[src/rtl/barrel_rot_pipe.sv]
// Pipelined WIDTH-bit shift/rotate unit: one binary-weighted shift step per stage,
// valid/ready on both sides, one op per cycle throughput.
module barrel_rot_pipe #(
  parameter int WIDTH = 32,
  parameter int SHW   = $clog2(WIDTH)
) (
  input  logic             clk,
  input  logic             rst,
  input  logic             in_valid,
  output logic             in_ready,
  input  logic [WIDTH-1:0] in_data,
  input  logic [SHW-1:0]   in_amt,
  input  logic [2:0]       in_op,
  output logic             out_valid,
  input  logic             out_ready,
  output logic [WIDTH-1:0] out_data,
  output logic             out_zero
);

  localparam logic [2:0] OP_ROR = 3'b000;
  localparam logic [2:0] OP_ROL = 3'b001;
  localparam logic [2:0] OP_LSR = 3'b010;
  localparam logic [2:0] OP_LSL = 3'b011;
  localparam logic [2:0] OP_ASR = 3'b100;

  // One power-of-two step; composing the steps selected by amt gives the full shift.
  function automatic logic [WIDTH-1:0] shift_step(input logic [WIDTH-1:0] d,
                                                  input logic [2:0]       op,
                                                  input int               s);
    logic signed [WIDTH-1:0] sd;
    sd = d;
    case (op)
      OP_ROR:  shift_step = (d >> s) | (d << (WIDTH - s));
      OP_ROL:  shift_step = (d << s) | (d >> (WIDTH - s));
      OP_LSR:  shift_step = d >> s;
      OP_LSL:  shift_step = d << s;
      OP_ASR:  shift_step = sd >>> s;
      default: shift_step = d;
    endcase
  endfunction

  logic [WIDTH-1:0] r_data [SHW];
  logic [SHW-1:0]   r_amt  [SHW];
  logic [2:0]       r_op   [SHW];
  logic [SHW-1:0]   r_vld;
  logic             r_zero;

  logic [WIDTH-1:0] w_src_data [SHW];
  logic [WIDTH-1:0] w_nxt_data [SHW];
  logic [SHW-1:0]   w_src_amt  [SHW];
  logic [2:0]       w_src_op   [SHW];
  logic [SHW-1:0]   w_src_vld;
  logic [SHW-1:0]   w_adv;
  logic             w_accept;

  assign in_ready = !rst && w_adv[0];
  assign w_accept = in_valid && in_ready;

  // Stage k loads from stage k-1 (stage 0 from the input port) and applies step 2^k.
  always_comb begin : stage_src
    w_src_data[0] = in_data;
    w_src_amt[0]  = in_amt;
    w_src_op[0]   = in_op;
    w_src_vld[0]  = w_accept;
    for (int k = 1; k < SHW; k++) begin
      w_src_data[k] = r_data[k-1];
      w_src_amt[k]  = r_amt[k-1];
      w_src_op[k]   = r_op[k-1];
      w_src_vld[k]  = r_vld[k-1];
    end
    for (int k = 0; k < SHW; k++) begin
      w_nxt_data[k] = w_src_amt[k][k] ? shift_step(w_src_data[k], w_src_op[k], 1 << k)
                                      : w_src_data[k];
    end
  end

  // A stage may load unless it and every stage downstream of it is full while the
  // consumer stalls; written flat so no stage's enable depends on another's.
  always_comb begin : stage_adv
    logic all_full;
    all_full = 1'b1;
    w_adv    = '0;
    for (int k = SHW - 1; k >= 0; k--) begin
      all_full = all_full && r_vld[k];
      w_adv[k] = out_ready || !all_full;
    end
  end

  always_ff @(posedge clk) begin
    if (rst) begin
      r_vld <= '0;
    end else begin
      for (int k = 0; k < SHW; k++) begin
        if (w_adv[k]) r_vld[k] <= w_src_vld[k];
      end
    end
  end

  // Payload moves only with a valid op; the output stage is also cleared by reset.
  always_ff @(posedge clk) begin
    for (int k = 0; k < SHW; k++) begin
      if (w_adv[k] && w_src_vld[k]) begin
        r_data[k] <= w_nxt_data[k];
        r_amt[k]  <= w_src_amt[k];
        r_op[k]   <= w_src_op[k];
      end
    end
    if (w_adv[SHW-1] && w_src_vld[SHW-1]) begin
      r_zero <= (w_nxt_data[SHW-1] == '0);
    end
    if (rst) begin
      r_data[SHW-1] <= '0;
      r_zero        <= 1'b0;
    end
  end

  assign out_valid = r_vld[SHW-1];
  assign out_data  = r_data[SHW-1];
  assign out_zero  = r_zero;

endmodule

[config.mk]
export PLATFORM = asap7
export DESIGN_NAME = barrel_rot_pipe
export DESIGN_NICKNAME = d
export VERILOG_FILES = /design/src/rtl/barrel_rot_pipe.sv
export SDC_FILE = /design/constraint.sdc
export NUM_CORES = 1
export LEC_CHECK = 0
export ABC_AREA = 1
export BUFFER_PORTS_ARGS = -buffer_cell BUFx2_ASAP7_75t_R
export CORE_UTILIZATION = 52
export CORNER = WC
export CTS_CLUSTER_DIAMETER = 25
export DETAILED_ROUTE_END_ITERATION = 8
export GPL_TIMING_DRIVEN = 0
export PLACE_DENSITY = 0.72
export SETUP_SLACK_MARGIN = 20.0
export SYNTH_ARGS = -nofsm -noshare
export SYNTH_HDL_FRONTEND = slang
export SYNTH_SLANG_ARGS = --single-unit
[constraint.sdc]
# times in ps, capacitances in fF
create_clock -name clk -period 1340 [get_ports clk]
set_clock_uncertainty 20 [all_clocks]
set_input_delay 268 -clock clk [delete_from_list [all_inputs] [get_ports clk]]
set_output_delay 268 -clock clk [all_outputs]
set_load 1 [all_outputs]
Word-level counts from Yosys, hierarchy flattened

Memory sizes are Yosys's and may differ from the RTL's.
Index checks and enable logic that the tools add are counted.

Equal/unequal tests: 20
Mux-type cells: 23
Bitwise gates (word level): 10
Reduce and logical (&&, ||, !) cells: 29

Operator list:

| operator             | number |
|---|---|
| $pmux W32 S5         | 4 |
| $mux W32             | 6 |
| $pmux W32 S4         | 1 |
| $logic_not A32 Y1    | 1 |
| $or A24 B32 Y32      | 1 |
| $or A28 B32 Y32      | 1 |
| $or A30 B32 Y32      | 1 |
| $or A31 B32 Y32      | 1 |
| $or A32 B1 Y32       | 1 |
| $or A32 B16 Y32      | 1 |
| $or A32 B2 Y32       | 1 |
| $or A32 B4 Y32       | 1 |
| $or A32 B8 Y32       | 1 |
| $eq A3 B2 Y1 const B | 10 |
| $eq A3 B1 Y1 const B | 5 |
| $eq A3 B3 Y1 const B | 5 |
| $logic_not A3 Y1     | 5 |
| $mux W1              | 12 |
| $logic_and A1 B1 Y1  | 11 |
| $logic_not A1 Y1     | 6 |
| $logic_or A1 B1 Y1   | 5 |
| $reduce_or A2 Y1     | 1 |
| $or A1 B1 Y1         | 1 |

Bits in registers: 6
Bits in writable memories: 200
Output and inout port bits: 35
Memories kept: 3

Memories:

| name   | depth | bits a word | rd ports | clocked after memory_dff | wr ports | RTL line | RTL |
|---|---|---|---|---|---|---|---|
| r_data | 5     | 32          | 5        | 0                        | 5        | 42       | `logic [WIDTH-1:0] r_data [SHW];` |
| r_amt  | 5     | 5           | 4        | 0                        | 5        | 43       | `logic [SHW-1:0] r_amt [SHW];` |
| r_op   | 5     | 3           | 4        | 0                        | 5        | 44       | `logic [2:0] r_op [SHW];` |

Logic depth before layout (Yosys ltp)

Gate-level depths: netlist of run 1.

Depth after elaboration: 11
Mapped depth: 13

Worst setup path before layout of run 1

OpenSTA, ideal clock, no wires.

Path kind: input to output
Start point: in out_ready
End point: out in_ready
Data arrival time: 444.7 ps
Data required time: 1052.0 ps
Slack: 607.3 ps
Stages: 6
Path through: NOR2x1 -> NAND2x2 -> NOR2x2 -> NAND2x2 -> NOR2x2 -> NOR2x2

Word-level cells in the longest chain between the ends: 2

RTL lines:

| item                | RTL line | RTL |
|---|---|---|
| from (decl)         | 15       | `input logic out_ready,` |
| $logic_or A1 B1 Y1  | 85       | `w_adv[k] = out_ready \|\| !all_full;` |
| $logic_and A1 B1 Y1 | 56       | `assign in_ready = !rst && w_adv[0];` |
| to (decl)           | 10       | `output logic in_ready,` |

No other way between the ends.

Worst setup path after layout of run 1

Same ends and word-level chain as after synthesis.

==> summary.txt, run 1 <==
Run status
  • Outcome: finished clean

Clock network
  • Count of instances resized after the clock tree is built: 0
  • Root Buffer: BUFx4_ASAP7_75t_R
  • Clock transition time at the flip-flop clock pins of the worst setup and hold paths: 32 ps
  • Post-CTS Hold Buffers: 0
  • CTS H-tree depth: 4
  • Post-CTS Setup Inserts: 0
  • Buffer levels on the longest clock path: 2
  • Number of clock sinks: roughly 190
  • Number of buffers added by the clock tree synthesis step: 17
  • Clock tree from TritonCTS: done
  • Clock network latency to the later pin of the worst-skew pair: ~130 ps

Finish
  • Post-layout net count: between 1k and 1.5k
  • Final non-filler cell area: roughly 170 µm²
  • Footprint of the multi-input gates: around 83 µm²
  • Layout cell share with drive strength beyond 1: 0.258
  • Filler-free cell count of the finished design: between 1.5k and 2k
  • Layout overhead on the synthesized area: 10.4%
  • Most common cell after layout, fill and taps aside: INVx1_ASAP7_75t_R
  • Most used cells in the layout excluding fill and tap cells: 230 x INVx1_ASAP7_75t_R, 188 x DFFHQNx1_ASAP7_75t_R, 161 x BUFx2_ASAP7_75t_R
  • Fill cell instance count of the final layout: between 1.5k and 2k
  • Register area: 54.8 µm²
  • Number of antenna diodes: 0

Global route
  • Wire length of the first global-routing pass: 5.33 mm
  • Global route overflow: 0
  • GR Util All Layers: 0.113
  • Largest net degree at the start of global routing: 20
  • Vias in the first global route: 10.4k

Synth
  • Synthesis-stage register bit count: 188
  • Total of warnings raised by yosys: 1
  • Gate count of the mapped netlist: 1292
  • Mean post-synth cell area: around 0.12 µm²
  • Sequential element share of the synthesized area: 0.351
  • Biggest area consumer among synthesized cells: DFFHQNx1_ASAP7_75t_R
  • Syn nets: about 1.3k
  • Top-area cell type share of the netlist area: 0.351
  • Top area cells in the synthesized netlist: DFFHQNx1_ASAP7_75t_R 35%, AO21x1_ASAP7_75t_R 7.8%, INVx1_ASAP7_75t_R 6.4%
  • Netlist area before placement: about 160 µm²
  • Count of different cell masters after synthesis: 29

Worst setup path
  • Setup slack, reg-to-reg: about 840 ps
  • Launch point of the worst reg-to-reg path: r_vld[4]
  • Worst r2r dst: r_data[1][25]
  • Crit path arrival time: about 520 ps
  • Required time worst endpoint: 1052 ps
  • CP Launch Type: input pin
  • Maximum net fanout on the critical path: 8
  • Cell count of the worst reg-to-reg path: 8
  • Sort of element at the end of the critical path: output port
  • Worst setup path category: input pin to output port

Power
  • Power density relative to cell area: ~2800 nW/µm²
  • Leakage dissipation: 1.95 µW
  • Worst vdd rail ir drop: 1010 µV

Die
  • Core region area: roughly 290 µm²
  • Rows: 63
  • Width of the die: ~19 µm
  • Initial cell density of the core: 0.531
  • Number of top-level pins: just under 80
  • Die extent in y: 19.3 µm
  • Die area: approximately 370 µm²

Worst hold path
  • Source of the worst hold timing path: r_amt[0][2]
  • Number of cells on the worst hold path: 1
  • Endpoint of the worst hold-timing path: r_amt[0][7]
  • HP Class: flop to flop

Drt
  • Routed wire length on M4: about 270 µm
  • Number of iterations in the first detailed-routing pass: 4
  • Routed length on M2: ~1.2 mm
  • Total via count in the routed design: around 12k
  • Final wirelength: 3.45 mm
  • Remaining routing DRC violations: 0
  • DR WL M3: ~1.9 mm
  • Count of antenna-violating nets left after detailed routing: 0
  • Via density per instance: around 7.6
  • Wire length per cell: 2.26 µm
  • Detailed Route Iter0 Violations: about 330

Placement
  • GPL Wtd Cong: 0.644
  • Estimated wirelength of the detail-placed design: approximately 2.8 mm
  • Placement Cell Area: around 170 µm²
  • Port-buffer cells: 77
  • Post-Place Worst Slack: ~530 ps
  • Number of placed cells counting well taps: between 1k and 1.5k

STA
  • Number of setup violations in the final report: 0
  • Fin crit period: approximately 810 ps
  • Sum of negative setup slack: 0 ps
  • Setup ws final: roughly 530 ps
  • Worst-Margin Slew: approximately 150 ps
  • Worst relative slew slack: 0.528
  • Setup repair after global routing missed its margin: no
  • Slew Viols, Final: 0
  • Final hold violations: 0
  • Period utilization: 0.603
  • Maximum operating frequency: 1240 MHz

Job
  • Maxcap violations: 0
stage by stage:
step,power [µW],util,hold slack [ps]
2_1_floorplan,352,-,57.3
3_3_place_gp,381,0.563,59.3
3_5_place_dp,383,0.563,59.5
4_1_cts,488,0.586,60.0
5_1_grt,503,0.586,63.2
6_report,489,0.586,57.7
worst max path at each step:
stage | to | slack [ps] | cells past startpoint | start
2_1_floorplan | in_ready | 607 | 6 | out_ready
3_3_place_gp | in_ready | 533 | 8 | out_ready
3_5_place_dp | in_ready | 530 | 8 | out_ready
4_1_cts | in_ready | 529 | 8 | out_ready
5_1_grt | in_ready | 514 | 8 | out_ready
6_report | in_ready | 531 | 8 | out_ready
power breakdown:
| group | leakage, µW | switching, µW | internal (µW) |
|---|---|---|---|
| logic | 1.30 | 102 | 73.6 |
| clock network | 0.108 | 56.2 | 52.5 |
| registers | 0.542 | 24.2 | 179 |
synth_stat cells, drive strengths merged:
cell    instances
OR4             1
AOI221          8
OA21           93
BUF           101
OAI22          31
AO221          57
AO32           15
NOR2           71
AO21          140
AOI21          20
OR3            51
OA211          38
NOR3            1
AO22           65
AND2           10
INV           232
AND3            7
NAND2          78
OAI21          84
DFFHQN        188
OR2             1
layer usage:
metal	share of wire	global-route usage	up-vias
M1	-	-	4652
M2	0.34	0.232	6174
M3	0.55	0.261	724
M4	0.078	0.0220	92
M5	0.030	0.0272	0
M6	0	0	0
M7	0	0	-
cell type report:
type,instances,area share
Multi-Input combinational cell,771,0.481
Sequential cell,188,0.318
Inverter,232,0.0591
Buffer,101,0.0476
Timing Repair Buffer,77,0.0326
Clock buffer,19,0.0219
Tap cell,126,0.0213
Clock inverter,13,0.0182
worst max-delay path, cell delays in order:
cell                 delay (ps)
BUFx2_ASAP7_75t_R            25
NOR2x1_ASAP7_75t_R           25
NAND2x2_ASAP7_75t_R          37
NOR2x2_ASAP7_75t_R           32
NAND2x2_ASAP7_75t_R          44
NOR2x2_ASAP7_75t_R           30
NOR2x2_ASAP7_75t_R           24
BUFx2_ASAP7_75t_R            32
state kept, by name, indices dropped and copies added (netlist names):
| name | cells |
|---|---|
| out_zero | 1 |
| r_op | 12 |
| r_vld | 5 |
| r_data | 160 |
| r_amt | 10 |
logic make-up after synthesis:
logic type | synth area share
buffers and inverters | 0.118
AOI/OAI and AO/OA | 0.404
and+or+nand+nor | 0.127
DFF | 0.351
No activity file was read; power rests on OpenSTA's default activity.
==> inputs of run 2 (changes only) <==
ABC_AREA = 0   (was 1)
PLACE_DENSITY = 0.75   (was 0.72)
clock period = 670 ps   (was 1340 ps; I/O delays follow)
==> summary.txt, run 2 <==
STA
  • Sum of negative setup slack: 0 ps
  • Number of setup violations in the final report: 0
  • Setup repair after global routing missed its margin: no
  • Worst relative slew slack: 0.550
  • Fin crit period: between 500 and 600 ps
  • Final hold violations: 0
  • Maximum operating frequency: around 1700 MHz
  • Worst-Margin Slew: around 140 ps
  • Slew Viols, Final: 0
  • Period utilization: 0.863

Clock network
  • Number of clock sinks: around 190
  • Post-CTS Setup Inserts: 0
  • Count of instances resized after the clock tree is built: 0
  • Buffer levels on the longest clock path: 2
  • CTS H-tree depth: 4
  • Number of buffers added by the clock tree synthesis step: 17
  • Post-CTS Hold Buffers: 0
  • Root Buffer: BUFx4_ASAP7_75t_R
  • Clock transition time at the flip-flop clock pins of the worst setup and hold paths: roughly 30 ps
  • Clock tree from TritonCTS: done
  • Clock network latency to the later pin of the worst-skew pair: 130 ps

Synth
  • Fraction of registers with async set or reset after synthesis: 0
  • Count of different cell masters after synthesis: between 40 and 50
  • Sequential element share of the synthesized area: 0.347
  • Gate count of the mapped netlist: ~1.2k
  • Netlist area before placement: roughly 160 µm²
  • Biggest area consumer among synthesized cells: DFFHQNx1_ASAP7_75t_R
  • Commonest cells in the synthesized netlist: 188 x DFFHQNx1_ASAP7_75t_R, 148 x AO21x1_ASAP7_75t_R, 122 x OA211x2_ASAP7_75t_R
  • Most instantiated flip-flop cell in the synthesis netlist: DFFHQNx1_ASAP7_75t_R
  • Total of warnings raised by yosys: 1
  • Most common cell in the synthesized netlist: DFFHQNx1_ASAP7_75t_R
  • Syn nets: approximately 1.3k
  • Synthesis-stage register bit count: approximately 190
  • Top-area cell type share of the netlist area: 0.347
  • Top area cells in the synthesized netlist: DFFHQNx1_ASAP7_75t_R 35%, OA211x2_ASAP7_75t_R 9.0%, AO21x1_ASAP7_75t_R 8.2%
  • Mean post-synth cell area: ~0.13 µm²

Finish
  • Most used cells in the layout excluding fill and tap cells: 188 x DFFHQNx1_ASAP7_75t_R, 186 x BUFx2_ASAP7_75t_R, 148 x AO21x1_ASAP7_75t_R
  • Registers with the highest flip-flop counts: r_data x160, r_op x12, r_amt x10
  • Layout cell share with drive strength beyond 1: 0.403
  • Largest register FFs: 160
  • Number of antenna diodes: 0
  • Post-layout net count: between 1k and 1.5k
  • Fill cell instance count of the final layout: ~1.6k
  • Register containing the most flip-flops in the final layout: r_data
  • Layout overhead on the synthesized area: 10.1%
  • Most common cell after layout, fill and taps aside: DFFHQNx1_ASAP7_75t_R

Worst setup path
  • Worst stage delay on the critical path: roughly 94 ps
  • Crit path arrival time: roughly 420 ps
  • Cell repeated most along the worst path: NOR2x2_ASAP7_75t_R
  • Worst setup path category: flop to output port
  • Launch point of the worst reg-to-reg path: r_op[0][9]
  • CP Launch Type: flop
  • Chain of cells forming the critical path: BUFx3 > OR5x1 > NOR2x2 > NOR2x2 > BUFx2
  • Worst r2r dst: out_zero
  • Cell count of the worst reg-to-reg path: 8
  • Setup slack, reg-to-reg: ~140 ps
  • Sort of element at the end of the critical path: output port
  • Required time worst endpoint: 516 ps
  • Worst path slowest cell: OR5x1_ASAP7_75t_R
  • Maximum net fanout on the critical path: 7

Die
  • Core region area: between 300 and 400 µm²
  • Number of top-level pins: roughly 80
  • Die extent in y: 19.4 µm
  • Rows: 64
  • Width of the die: between 15 and 20 µm
  • Initial cell density of the core: 0.526
  • Die area: ~380 µm²

Placement
  • Port-buffer cells: a little under 80
  • GPL Wtd Cong: a little over 0.6
  • Estimated wirelength of the detail-placed design: 2.76 mm

Power
  • Overall power: between 900 and 1000 µW
  • Leakage dissipation: roughly 2.1 µW
  • Worst vdd rail ir drop: approximately 2100 µV
  • Power density relative to cell area: around 5700 nW/µm²

Run status
  • Outcome: finished clean

Drt
  • Remaining routing DRC violations: 0
  • Via density per instance: slightly below 8
  • Count of antenna-violating nets left after detailed routing: 0
  • Final wirelength: between 3 and 4 mm
  • Wire length per cell: ~2.4 µm
  • Total via count in the routed design: between 10k and 15k
  • Detailed Route Iter0 Violations: between 300 and 400
  • Number of iterations in the first detailed-routing pass: 5

Job
  • Maxcap violations: 0

Worst hold path
  • Number of cells on the worst hold path: 2
  • Endpoint of the worst hold-timing path: r_amt[0][1]
  • HP Class: input pin to flop
  • Source of the worst hold timing path: in_amt[1]

Global route
  • Wire length of the first global-routing pass: 5.50 mm
  • GR Util All Layers: 0.111
  • Largest net degree at the start of global routing: 20
  • Vias in the first global route: approximately 11k
  • Global route overflow: 0
run 2: power by group:
group	total, µW	leakage, µW	switching (µW)	internal [µW]
registers	431	0.558	75.1	355
clock network	210	0.102	112	97.6
logic	349	1.45	174	173
run 2: area by class of cell:
class | instances | area, µm² | area share
multi-input cells | 812 | 86.9 | 0.499
flip-flops and latches | 188 | 54.8 | 0.315
plain buffers | 133 | 11.2 | 0.0642
repair buffers | 78 | 5.69 | 0.0327
inverters | 116 | 5.15 | 0.0296
well taps | 128 | 3.73 | 0.0214
clock buffers | 18 | 3.44 | 0.0198
clock inverters | 14 | 3.13 | 0.0180
run 2: per-stage QoR:
stage	setup slack, ps	hold slack (ps)	util	cells	instance area, µm²
floorplan	200	54.4	-	1249	158
detailed placement	130	59.2	0.557	1455	167
CTS	86.2	10.2	0.579	1487	174
global placement	134	57.3	0.557	1455	167
finish	91.8	13.1	0.579	1487	174
global route	72.6	4.48	0.579	1487	174
run 2: worst max path at each step:
stage,from,slack (ps),to
2_1_floorplan,out_ready,200,r_data[1][27]
3_3_place_gp,out_ready,134,r_data[1][27]
3_5_place_dp,out_ready,130,r_data[1][27]
4_1_cts,r_vld[1],86,in_ready
5_1_grt,r_vld[2],73,in_ready
6_report,r_vld[1],92,in_ready
run 2: critical path: cells and delay by family, from the launching register on:
family,cells,cell delay (ps)
buf+inv,2,74
flops,1,76
simple gates,3,143
run 2: kinds of logic after synthesis:
logic type | Yosys count | synth area share
AO/OA/AOI/OAI | 550 | 0.401
AND/OR/NAND/NOR | 262 | 0.149
buffers and inverters | 249 | 0.103
flip-flops | 188 | 0.347
run 2: metal layers:
layer	vias up	GRT usage	wire length, µm
M5	2	0.0197	65
M7	-	0	0
M4	90	0.0389	386
M6	0	0	1
M3	758	0.221	1700
M2	6337	0.262	1350
M1	4631	-	-
